### src/rtl/ll_crc_check.sv
// Loopback CRC checker: snapshots TX CRCs at accepted EOPs into a small FIFO and
// compares them in order against RX CRC snapshots, with saturating counters and sticky errors.
module ll_crc_check #(
  parameter int DEPTH   = 4,
  parameter int CRC_LAT = 2,
  parameter int CNT_W   = 16
) (
  input  logic             clk,
  input  logic             rst_n,
  input  logic             chk_en,
  input  logic             chk_clr,
  input  logic             DMALLTXEOPN,
  input  logic             DMALLTXSRCRDYN,
  input  logic             LLDMATXDSTRDYN,
  input  logic             LLDMARXEOPN,
  input  logic             LLDMARXSRCRDYN,
  input  logic             DMALLRXDSTRDYN,
  input  logic [31:0]      crc_tx,
  input  logic [31:0]      crc_rx,
  output logic [CNT_W-1:0] tx_frames,
  output logic [CNT_W-1:0] rx_frames,
  output logic [CNT_W-1:0] mis_cnt,
  output logic [31:0]      last_exp,
  output logic [31:0]      last_got,
  output logic             err_mis,
  output logic             err_ovf,
  output logic             err_unf,
  output logic             irq
);

  localparam int AW = $clog2(DEPTH);
  localparam logic [CNT_W-1:0] CNT_ONE = 1;
  localparam logic [AW:0]      PTR_ONE = 1;

  logic               tx_ev, rx_ev;
  logic [CRC_LAT-1:0] tx_dly_q, tx_dly_d, rx_dly_q, rx_dly_d;
  logic [31:0]        mem_q [DEPTH];
  logic [AW:0]        wr_q, wr_d, rd_q, rd_d;
  logic [CNT_W-1:0]   tx_cnt_q, tx_cnt_d, rx_cnt_q, rx_cnt_d, mis_cnt_q, mis_cnt_d;
  logic [31:0]        exp_q, exp_d, got_q, got_d, head;
  logic               err_mis_q, err_mis_d, err_ovf_q, err_ovf_d, err_unf_q, err_unf_d;
  logic               irq_q, irq_d;
  logic               empty, full, push_req, pop_req, push_ok, pop_ok, mis;

  assign tx_ev = chk_en & ~LLDMATXDSTRDYN & ~DMALLTXSRCRDYN & ~DMALLTXEOPN;
  assign rx_ev = chk_en & ~DMALLRXDSTRDYN & ~LLDMARXSRCRDYN & ~LLDMARXEOPN;

  // Delay EOP events so they line up with the monitor's CRC for that beat
  generate
    if (CRC_LAT == 1) begin : g_lat1
      assign tx_dly_d = tx_ev;
      assign rx_dly_d = rx_ev;
    end else begin : g_latn
      assign tx_dly_d = {tx_dly_q[CRC_LAT-2:0], tx_ev};
      assign rx_dly_d = {rx_dly_q[CRC_LAT-2:0], rx_ev};
    end
  endgenerate

  assign push_req = tx_dly_q[CRC_LAT-1];
  assign pop_req  = rx_dly_q[CRC_LAT-1];
  assign empty    = (wr_q == rd_q);
  assign full     = (wr_q[AW] != rd_q[AW]) && (wr_q[AW-1:0] == rd_q[AW-1:0]);
  assign head     = mem_q[rd_q[AW-1:0]];
  // Pop sees pre-push state; a pop frees the slot a concurrent push needs when full
  assign pop_ok   = pop_req & ~empty;
  assign push_ok  = push_req & (~full | pop_ok);
  assign mis      = pop_ok & (head != crc_rx);

  function automatic logic [CNT_W-1:0] sat_inc(input logic [CNT_W-1:0] v, input logic inc);
    if (inc && (v != {CNT_W{1'b1}})) return v + CNT_ONE;
    return v;
  endfunction

  always_comb begin
    wr_d      = wr_q;
    rd_d      = rd_q;
    exp_d     = exp_q;
    got_d     = got_q;
    if (push_ok) wr_d = wr_q + PTR_ONE;
    if (pop_ok)  rd_d = rd_q + PTR_ONE;
    if (mis) begin
      exp_d = head;
      got_d = crc_rx;
    end
    tx_cnt_d  = sat_inc(tx_cnt_q, push_ok);
    rx_cnt_d  = sat_inc(rx_cnt_q, pop_ok);
    mis_cnt_d = sat_inc(mis_cnt_q, mis);
    err_mis_d = err_mis_q | mis;
    err_ovf_d = err_ovf_q | (push_req & ~push_ok);
    err_unf_d = err_unf_q | (pop_req & empty);
    irq_d     = |({err_mis_d, err_ovf_d, err_unf_d} & ~{err_mis_q, err_ovf_q, err_unf_q});
  end

  always_ff @(posedge clk) begin
    if (!rst_n || chk_clr) begin
      tx_dly_q  <= '0;
      rx_dly_q  <= '0;
      wr_q      <= '0;
      rd_q      <= '0;
      tx_cnt_q  <= '0;
      rx_cnt_q  <= '0;
      mis_cnt_q <= '0;
      exp_q     <= '0;
      got_q     <= '0;
      err_mis_q <= 1'b0;
      err_ovf_q <= 1'b0;
      err_unf_q <= 1'b0;
      irq_q     <= 1'b0;
    end else begin
      tx_dly_q  <= tx_dly_d;
      rx_dly_q  <= rx_dly_d;
      wr_q      <= wr_d;
      rd_q      <= rd_d;
      tx_cnt_q  <= tx_cnt_d;
      rx_cnt_q  <= rx_cnt_d;
      mis_cnt_q <= mis_cnt_d;
      exp_q     <= exp_d;
      got_q     <= got_d;
      err_mis_q <= err_mis_d;
      err_ovf_q <= err_ovf_d;
      err_unf_q <= err_unf_d;
      irq_q     <= irq_d;
    end
  end

  // Snapshot storage needs no reset; pointers define validity
  always_ff @(posedge clk) begin
    if (rst_n && !chk_clr && push_ok) mem_q[wr_q[AW-1:0]] <= crc_tx;
  end

  assign tx_frames = tx_cnt_q;
  assign rx_frames = rx_cnt_q;
  assign mis_cnt   = mis_cnt_q;
  assign last_exp  = exp_q;
  assign last_got  = got_q;
  assign err_mis   = err_mis_q;
  assign err_ovf   = err_ovf_q;
  assign err_unf   = err_unf_q;
  assign irq       = irq_q;

endmodule

### config.mk
export PLATFORM = ihp-sg13g2
export DESIGN_NAME = ll_crc_check
export DESIGN_NICKNAME = d
export VERILOG_FILES = /design/src/rtl/ll_crc_check.sv
export SDC_FILE = /design/constraint.sdc
export NUM_CORES = 1
export LEC_CHECK = 0
export BUFFER_PORTS_ARGS = -buffer_cell sg13g2_buf_2
export CAP_MARGIN = 15
export CORE_MARGIN = 18
export CORE_UTILIZATION = 58
export DETAILED_ROUTE_END_ITERATION = 10
export PLACE_DENSITY = 0.83
export SYNTH_ARGS = -nofsm -noshare
export SYNTH_HDL_FRONTEND = slang
export SYNTH_SLANG_ARGS = --single-unit
### constraint.sdc
create_clock -name clk -period 2.2 [get_ports clk]
set_input_delay 0 -clock clk [delete_from_list [all_inputs] [get_ports clk]]
set_output_delay 0 -clock clk [all_outputs]
set_load 0.01 [all_outputs]
Word-level counts from Yosys, hierarchy flattened
Memories as Yosys holds them, arrays and structs flattened. A register that Yosys moved wholly into a read port is not among the register bits.
Cells that the tools add are included.
Widths: inputs -> output; s select.
{"block": "totals", "register_bits": 126, "ram_bits": 128, "input_bits": 74, "mem_count": 1}
{"memory": "mem_q", "words": 4, "word_bits": 32, "read_ports": 1, "rd_clocked_by_memory_dff": 1, "write_ports": 1, "line_no": "37", "rtl": "logic [31:0] mem_q [DEPTH];"}
{"block": "op_classes", "n_addsub": 5, "eq_ne": 7, "muxes": 10, "n_bitwise": 26, "n_reduce_logical": 10}
{"operator": "$add 16x1->16 const B", "count": 3}
{"operator": "$mux 16", "count": 3}
{"operator": "$ne 16x16->1 const B", "count": 3}
{"operator": "$ne 32x32->1", "count": 1}
{"operator": "$and 1x1->1", "count": 11}
{"operator": "$not 1->1", "count": 9}
{"operator": "$add 3x1->3 const B", "count": 2}
{"operator": "$logic_and 1x1->1", "count": 6}
{"operator": "$mux 1", "count": 5}
{"operator": "$mux 2", "count": 2}
{"operator": "$or 1x1->1", "count": 4}
{"operator": "$and 3x3->3", "count": 1}
{"operator": "$eq 3x3->1", "count": 1}
{"operator": "$not 3->3", "count": 1}
{"operator": "$reduce_or 3->1", "count": 1}
{"operator": "$eq 2x2->1", "count": 1}
{"operator": "$logic_not 1->1", "count": 2}
{"operator": "$logic_or 1x1->1", "count": 1}
{"operator": "$ne 1x1->1", "count": 1}

Logic depth before layout (Yosys ltp)
Gate-level depths: netlist (run 1).
{"block": "depth", "depth_word": 10, "depth_mapped": 14, "ltp_nobuf": 8}

Worst setup path after synthesis (run 1)
OpenSTA, ideal clock, no wires.
{"block": "synth_path", "path_type": "register to register", "start": "register with a tool-made name", "end": "register exp_q[22] (netlist: last_exp[22])", "setup_ns": 0.122, "arrival_ns": 1.582, "path_slack_ns": 0.496, "path_stages_with_launch": 14, "path_buffers": 5, "period_less_slack_ns": 1.704, "cell_sequence": "dfrbpq_1 buf_16 buf_16 mux2_2 nand3_1 nand3_1 or4_1 nor4_2 and4_2 buf_16 buf_16 buf_16 o21ai_1 a21oi_2"}
{"element": "to (signal assigned)", "line_no": "117", "rtl": "exp_q <= exp_d;"}
{"element": "to (decl)", "line_no": "40", "rtl": "logic [31:0] exp_q, exp_d, got_q, got_d, head;"}

==> impl_metrics.toml, run 1 <==
[run_status]
status = "finished, violations left"
violations = "setup timing"

[pwr]
swShare = 0.1468
ir_drop_v = 0.005270
p_total_mw = 10.41
pwr-share-comb = 0.031
intPower_mw = 8.882
p_leak_nw = 843.4
powerDensity_nw_per_um2 = 353.3
p_clk_frac = 0.360
switchingPower_mw = 1.529
p_seq_frac = 0.608

[timing]
hold_violations = 0
slew_headroom = 0.8101
max_freq_mhz = 439.1
finalCritPeriodShare = 1.035
fin_ws_ps = -77.14
worstMarginPinSlew_ps = 476.2
rsz0062_at_grt = "yes"
min_period_ps = 2277
finClkSkew_ps = 11.82
whs_ps = 107.8
drv_fanout = 0
setup_viol = 38
drv_slew = 0

[run]
maxCapViolations = 0

[drt]
dr_wl_metal4_mm = 2.907
wl_metal2_mm = 27.04
drt_iter0_markers = 750
highest_layer = "Metal5"
drtAntennaViolNets = 0
dr.pass1.iters = 4
wl_mm = 51.07
wl_metal3_mm = 21.07
wl_per_cell_um = 30.19
num_vias = 9965
via_per_inst = 5.889
drc = 0

[placed_design]
place_congestion = 0.5000
dpl_cell_area_um2 = 26360
portBuffers = 189
hpwl_mm = 37.62

[die]
die_area_um2 = 55790
nWellTaps = 0
start_util = 0.5923
die_h_um = 236.2
die_w_um = 236.2
rows = 52
fp.coreArea_um2 = 39250
ioPinCount = 190

[clock_network]
clk_pin_slew_ps = 30
clkLatencyLatePin_ps = 300
clk_path_buf_depth = 3
cts.sinks = 256
htreeDepth = 3
cts_buffers = 41
cts_root_buf = "buf_8"
cts_tree = "built"

[logic_synthesis]
ys.flop_type = "dfrbpq_1"
yosys_warnings = 1
yosysUniqueCellTypes = 39
synth_cells = 1066
synth_mux_area_frac = 0.1681
syn_area_um2 = 23250
yosys.area_share.simple = 0.1121
synth-compound-area-share = 0.06976
synth_comb_area_leader = "multiplexers"
synth_seq_cells = 256
synth-xor-area-share = 0.03621
seq_area_frac_synth = 0.5395
syn_area_per_cell_um2 = 21.81

[global_routing]
antenna_found_initial = 0
grt_use_total = 0.1157
grt_pass1_vias = 10050
grt_pass1_wl_mm = 74.69
grt_max_degree = 9
grt_overflow = 0

[finish]
num-fill-cells = 1509
final_cell_mix = "tiehi (256), dfrbpq_1 (254), buf_2 (212), mux2_1 (156), buf_1 (108)"
num_antenna_cells = 0
syn_to_final_growth_pct = 26.78
design_area_um2 = 29470
final_common_cell = "tiehi"
final_util = 0.7509
drive_above_1_share = 0.1897
final_nets = 1768

[min_path]
holdCritPathClass = "input pin to flop"

[setup_path]
cp_slowest_cell = "mux4_1"
path_buf_inv = 5
path_cells = "buf_2, buf_8, mux4_1, xnor2_1, nand4_1, nor4_2, and4_2, buf_4, buf_8, buf_2, o21ai_1, a21oi_1"
slowest_delay_ps = 300
cp_data_required_time_ps = 2340
endpoint_kind = "flop"
cp-start-kind = "flop"
critPathTopFamily = "simple AND/OR/NAND/NOR gates"
crit_fanout = 8
critPathArrivalTime_ps = 2420
timing_worst_setup_path_type = "flop to flop"
## logic make-up (layout without fill, tap and decap cells)
logic type,after synthesis,in the layout
AOI/OAI and AO/OA,169,169
and+or+nand+nor,280,280
DFF,256,256
muxes,190,190
other,1,256
buffers and inverters,112,483
xor gates and xnor gates,58,58
## registers in the layout (all words and copies together), names as in the netlist, 2 cells and up, named ones only
| signal | cells |
|---|---|
| last_exp | 32 |
| rx_dly_q | 2 |
| mis_cnt | 16 |
| mem_q | 128 |
| last_got | 32 |
| tx_dly_q | 2 |
| rx_frames | 16 |
| wr_q | 3 |
| rd_q | 3 |
| tx_frames | 16 |
## tightest hold or removal path, stage by stage
cell and delay [ps]:
buf_2 60, nor2b_1 50, buf_1 150, and2_1 110
## synthesized netlist by cell type, drive strengths merged (2+ instances only)
master | instances | area, um2
nand3b | 3 | 38.10
nor2b | 7 | 63.50
and4 | 4 | 59.88
xor2 | 23 | 333.8
o21ai | 81 | 734.8
a22oi | 8 | 86.79
dfrbpq | 256 | 12540
a221oi | 3 | 43.55
nor2 | 74 | 540.7
mux4 | 22 | 838.3
or4 | 2 | 29.03
a21oi | 76 | 743.9
nand2 | 31 | 225.0
nand4 | 17 | 185.1
and2 | 16 | 147.0
or2 | 2 | 19.96
inv | 30 | 163.3
nand3 | 86 | 780.2
nand2b | 8 | 72.58
mux2 | 168 | 3070
nor3 | 18 | 214.1
buf | 82 | 1559
xnor2 | 35 | 508.0
nor4 | 11 | 217.7
## what timing repair did
| item | CTS | global route |
|---|---|---|
| hold buffers | 68 | 0 |
| setup endpoints to repair | 78 | 77 |
| gates resized for setup | 8 | 11 |
| hold endpoints to repair | 162 | 0 |
| pin swaps | 2 | 7 |
| setup buffers | 3 | 32 |
| gates cloned | 0 | 0 |
## final cells by class
type / count / area (um2) / area share
clock buffer: 41 / 1664 / 0.05645
inverter: 30 / 163.3 / 0.005541
multi-input combinational: 697 / 8978 / 0.3046
sequential: 256 / 12540 / 0.4256
tie: 256 / 1858 / 0.06304
timing repair buffer: 412 / 4266 / 0.1447
## power groups by stage
| stage | logic, mW | clock network, mW | registers (mW) |
|---|---|---|---|
| floorplan | 0.124 | 0 | 6.38 |
| detailed placement | 0.223 | 0 | 6.38 |
| global route | 0.355 | 3.92 | 6.33 |
| CTS | 0.302 | 3.75 | 6.33 |
| finish | 0.327 | 3.75 | 6.33 |
| global placement | 0.219 | 0 | 6.38 |
## worst paths after layout
path	depth (start not counted)	startpoint	end	slack, ps
max	12	flop	last_exp[0]	-80
max reg2reg	12	flop	last_exp[0]	-80
min reg2reg	1	tx_dly_q[0]	tx_dly_q[1]	260
min	4	chk_clr	tx_dly_q[1]	110
## per-stage QoR
stage,setup slack [ps],TNS (ps),std cells
after floorplan,496.2,0,1321
after global placement,-0.3899,-0.3899,1546
after detailed placement,-243.3,-5688,1548
after CTS,0.2718,0,1660
after global routing,-126.6,-5145,1692
final,-77.14,-697.9,1692
## per-layer routing
metal / GRT usage / vias to the layer above
Metal4: 0.004927 / 9
Metal5: 0 / -
Metal2: 0.2972 / 4561
Metal1: - / 4992
Metal3: 0.1741 / 403
(Power assumes the default switching activity.)
==> run 2, diff against run 1 <==
PLACE_DENSITY = unset   (was 0.83)
PLACE_DENSITY_LB_ADDON = 0.1   (was unset)
==> impl_metrics.toml, run 2 (synthesis results as in run 1) <==
[run_status]
status = "finished, final reports clean"

[finish]
largest_reg_flops = 128
drive_above_1_share = 0.1842
multiInputGateArea_um2 = 8978
design_area_um2 = 29160
syn_to_final_growth_pct = 25.45
regArea_um2 = 12540
fin_cells = 1661
final_cell_mix = "dfrbpq_1 (256), tiehi (256), buf_2 (206), mux2_1 (156), buf_1 (88)"
num-fill-cells = 1637
final_nets = 1737
num_antenna_cells = 0

[drt]
wl_per_cell_um = 28.82
drt_iter0_markers = 566
drtAntennaViolNets = 0
drc = 0
wl_mm = 47.87
via_per_inst = 5.778
dr.pass1.iters = 4
num_vias = 9597

[placed_design]
portBuffers = 189
dp_slack_ps = 128.2
place_congestion = 0.5032
hpwl_mm = 36.78
dpl_cell_area_um2 = 26350
place_inst = 1550

[setup_path]
crit_fanout = 8
cp_data_required_time_ps = 2360
critPathArrivalTime_ps = 2230
reg2regPathDepth = 11
r2r-end = "last_exp[11]"
cp-start-kind = "flop"
endpoint_kind = "flop"
reg2reg_slack_ps = 130
timing_worst_setup_path_type = "flop to flop"

[timing]
finalCritPeriodShare = 0.9401
setup_viol = 0
rsz0062_at_grt = "no"
drv_slew = 0
hold_violations = 0
slew_headroom = 0.7632
worstMarginPinSlew_ps = 593.6
fin_tns_setup_ps = 0
drv_fanout = 0
min_period_ps = 2068
max_freq_mhz = 483.5
finClkSkew_ps = 12.45
fin_ws_ps = 131.8

[clock_network]
cts.sinks = 256
htreeDepth = 3
clk_path_buf_depth = 3
cts_buffers = 41
cts_root_buf = "buf_8"
cts_tree = "built"
clkLatencyLatePin_ps = 290
clk_pin_slew_ps = 30
cts_setup_buffers = 0

[min_path]
hold_depth = 3
holdCritPathClass = "input pin to flop"
hp-start = "LLDMARXEOPN"
min_to = "rx_dly_q[0]"

[die]
die_area_um2 = 55790
ioPinCount = 190
nWellTaps = 0
fp.coreArea_um2 = 39250
die_h_um = 236.2
start_util = 0.5923
die_w_um = 236.2
rows = 52

[global_routing]
grt_max_degree = 9
grt_use_total = 0.1112
antenna_found_initial = 0
grt_overflow = 0
grt_pass1_vias = 9882
grt_pass1_wl_mm = 71.88

[pwr]
powerDensity_nw_per_um2 = 355.7
ir_drop_v = 0.01020
p_leak_nw = 834.3

[run]
maxCapViolations = 0
-- run 2: cell count changes in the layout (fill, tap and decap cells not counted) --
| cell | before | now |
|---|---|---|
| buf_4 | 13 | 10 |
| dfrbpq_1 | 254 | 256 |
| dlygate4sd3_1 | 68 | 70 |
| dfrbpq_2 | 2 | 0 |
| buf_8 | 20 | 16 |
| buf_2 | 212 | 206 |
| buf_1 | 108 | 88 |
-- run 2: area by class of cell --
class	count	share of cell area
clock buffer	41	0.05705
inverter	30	0.005599
multi-input combinational	697	0.3078
sequential	256	0.4300
tie	256	0.06371
timing repair buffer	381	0.1358
-- run 2: worst max-delay path, cell delays in order (launching register included) --
cell and delay (ps):
dfrbpq_1 190, buf_4 160, buf_8 130, mux4_1 270, xnor2_1 100, nand3_1 150, nor4_2 220, and4_2 270
buf_4 150, buf_1 110, o21ai_1 80, a21oi_1 100
-- run 2: where the power goes --
group | switching (mW) | internal, mW
Combinational | 0.169 | 0.143
Clock | 1.32 | 2.41
Sequential | 0.00594 | 6.33
Total | 1.49 | 8.88
-- run 2: worst max-delay path by stage --
stage | start | end | slack [ps] | depth (start not counted)
after floorplan | flop | last_exp[22] | 500 | 13
final | flop | last_exp[11] | 130 | 11
after global placement | flop | last_exp[6] | 170 | 11
after global routing | flop | last_exp[11] | 20 | 11
after CTS | flop | last_exp[11] | 110 | 11
after detailed placement | flop | last_exp[11] | 130 | 11
-- run 2: routing by layer --
layer	share of wire	routed length, um	global-route usage
Metal2	0.53	25350	0.2782
Metal3	0.42	20320	0.1702
Metal4	0.045	2147	0.008290
Metal5	0.00096	46	0
-- run 2: repair_timing --
item | in CTS | in global routing
hold buffers | 70 | 0
setup endpoints to repair | 0 | 11
gates resized for setup | 0 | 3
hold endpoints to repair | 163 | 0
-- run 2: metrics by stage --
stage          hold WS (ps)  power, mW  utilization
5_1_grt               186.9      10.59       0.7431
3_3_place_gp          126.2      6.608       0.6713
2_1_floorplan         59.40      6.506            -
3_5_place_dp          123.6      6.609       0.6713
6_report              221.5      10.37       0.7431
4_1_cts               182.9      10.39       0.7428
==> run 3, diff against run 2 <==
CORE_UTILIZATION = 52   (was 58)
clock period = 1.9 ns   (was 2.2 ns; I/O delays follow)
==> impl_metrics.toml, run 3 (synthesis results as in run 1) <==
[pwr]
p_total_mw = 12.07
p_leak_nw = 1075
powerDensity_nw_per_um2 = 398.7
ir_drop_v = 0.004325

[drt]
num_vias = 9691
drt_iter0_markers = 612
wl_mm = 48.60
via_per_inst = 5.647
dr.pass1.iters = 5
wl_per_cell_um = 28.32
drtAntennaViolNets = 0
drc = 0

[global_routing]
grt_pass1_vias = 10040
grt_pass1_wl_mm = 71.90
grt_overflow = 0
antenna_found_initial = 0
grt_use_total = 0.1015
grt_max_degree = 9

[timing]
whs_ps = 16.44
finalCritPeriodShare = 1.045
worstMarginPinSlew_ps = 510.7
drv_slew = 0
hold_violations = 0
max_freq_mhz = 503.8
fin_ws_ps = -84.78
setup_viol = 76
rsz0062_at_grt = "yes"
finClkSkew_ps = 10.92
drv_fanout = 0
slew_headroom = 0.7963
min_period_ps = 1985

[setup_path]
critPathArrivalTime_ps = 2150
crit_fanout = 7
cp_data_required_time_ps = 2070
endpoint_kind = "flop"
cp-start-kind = "flop"
timing_worst_setup_path_type = "flop to flop"

[die]
fp.coreArea_um2 = 43910
rows = 55
ioPinCount = 190
die_area_um2 = 61230
nWellTaps = 0
die_w_um = 247.4
start_util = 0.5295
die_h_um = 247.4

[finish]
syn_to_final_growth_pct = 30.18
final_nets = 1792
final_cell_mix = "tiehi (256), dfrbpq_1 (254), buf_2 (218), mux2_1 (156), buf_1 (108)"
regArea_um2 = 12540
multiInputGateArea_um2 = 9028
num-fill-cells = 1960
fin_cells = 1716
largest_reg_flops = 128
final_common_cell = "tiehi"
num_antenna_cells = 0
drive_above_1_share = 0.2063

[clock_network]
cts.sinks = 256
clk_pin_slew_ps = 30
clkLatencyLatePin_ps = 300
cts_root_buf = "buf_8"
cts_buffers = 41
clk_path_buf_depth = 3
htreeDepth = 3
cts_tree = "built"

[min_path]
hp-start = "rst_n"
holdCritPathClass = "input pin to flop"

[run_status]
status = "finished, violations left"
violations = "setup timing"

[placed_design]
portBuffers = 189
hpwl_mm = 37.03
place_congestion = 0.4929
place_inst = 1575

[run]
maxCapViolations = 0
run 3: cell count changes in the layout (fill, tap and decap cells not counted), sizes merged:
cell	change
buf	+57
dlygate4sd3	-2
run 3: final cells by class:
type | count | area share
multi-input cells | 697 | 0.2983
inverters | 30 | 0.005456
flip-flops and latches | 256 | 0.4145
tie cells | 256 | 0.06139
repair buffers | 436 | 0.1653
clock buffers | 41 | 0.05498
run 3: stage by stage:
| step | utilization | setup TNS (ps) | instance area [um2] | setup slack, ps |
|---|---|---|---|---|
| 6_report | 0.6893 | -2033 | 30260 | -84.78 |
| 5_1_grt | 0.6893 | -12200 | 30260 | -182.3 |
| 4_1_cts | 0.6776 | -389.5 | 29750 | -25.32 |
| 3_5_place_dp | 0.6105 | -3974 | 26800 | -82.35 |
| 3_3_place_gp | 0.6105 | -1774 | 26800 | -50.49 |
| 2_1_floorplan | - | 0 | 25100 | 196.2 |
run 3: path summary, 6_finish.rpt:
| check | end | slack [ps] | depth (start not counted) |
|---|---|---|---|
| max | last_exp[9] | -80 | 21 |
| min | last_exp[30] | 20 | 3 |
| max reg2reg | last_exp[9] | -80 | 21 |
| min reg2reg | rx_dly_q[1] | 260 | 1 |
run 3: timing repair:
action | 4_1_cts | 5_1_grt
hold buffers | 68 | 0
endpoints found under the hold margin | 162 | 0
pin swaps | 4 | 58
endpoints found under the setup margin | 81 | 82
setup buffers | 7 | 25
gates resized for setup | 17 | 31
cloned | 0 | 0
run 3: layer usage:
| layer | vias up | wire [um] | GRT usage |
|---|---|---|---|
| Metal1 | 5059 | - | - |
| Metal5 | - | 0 | 0 |
| Metal2 | 4403 | 25240 | 0.2507 |
| Metal3 | 229 | 21530 | 0.1619 |
| Metal4 | 0 | 1830 | 0.002983 |
run 3: worst max-delay path, cell delays in order, from the launching register on:
cell and delay (ps):
dfrbpq_2 220, buf_2 100, buf_8 90, buf_16 80
mux4_1 150, buf_1 90, buf_1 70, buf_1 70
buf_1 80, buf_1 70, buf_1 70, buf_1 60
buf_1 60, buf_1 70, buf_1 60, buf_1 70
buf_1 70, buf_1 70, buf_1 70, buf_1 70
nand3_1 100, a21oi_2 70
run 3: report_power, final:
part,switching [mW],internal (mW)
combinational,0.199,0.168
clock,1.58,2.79
sequential,0.00604,7.33
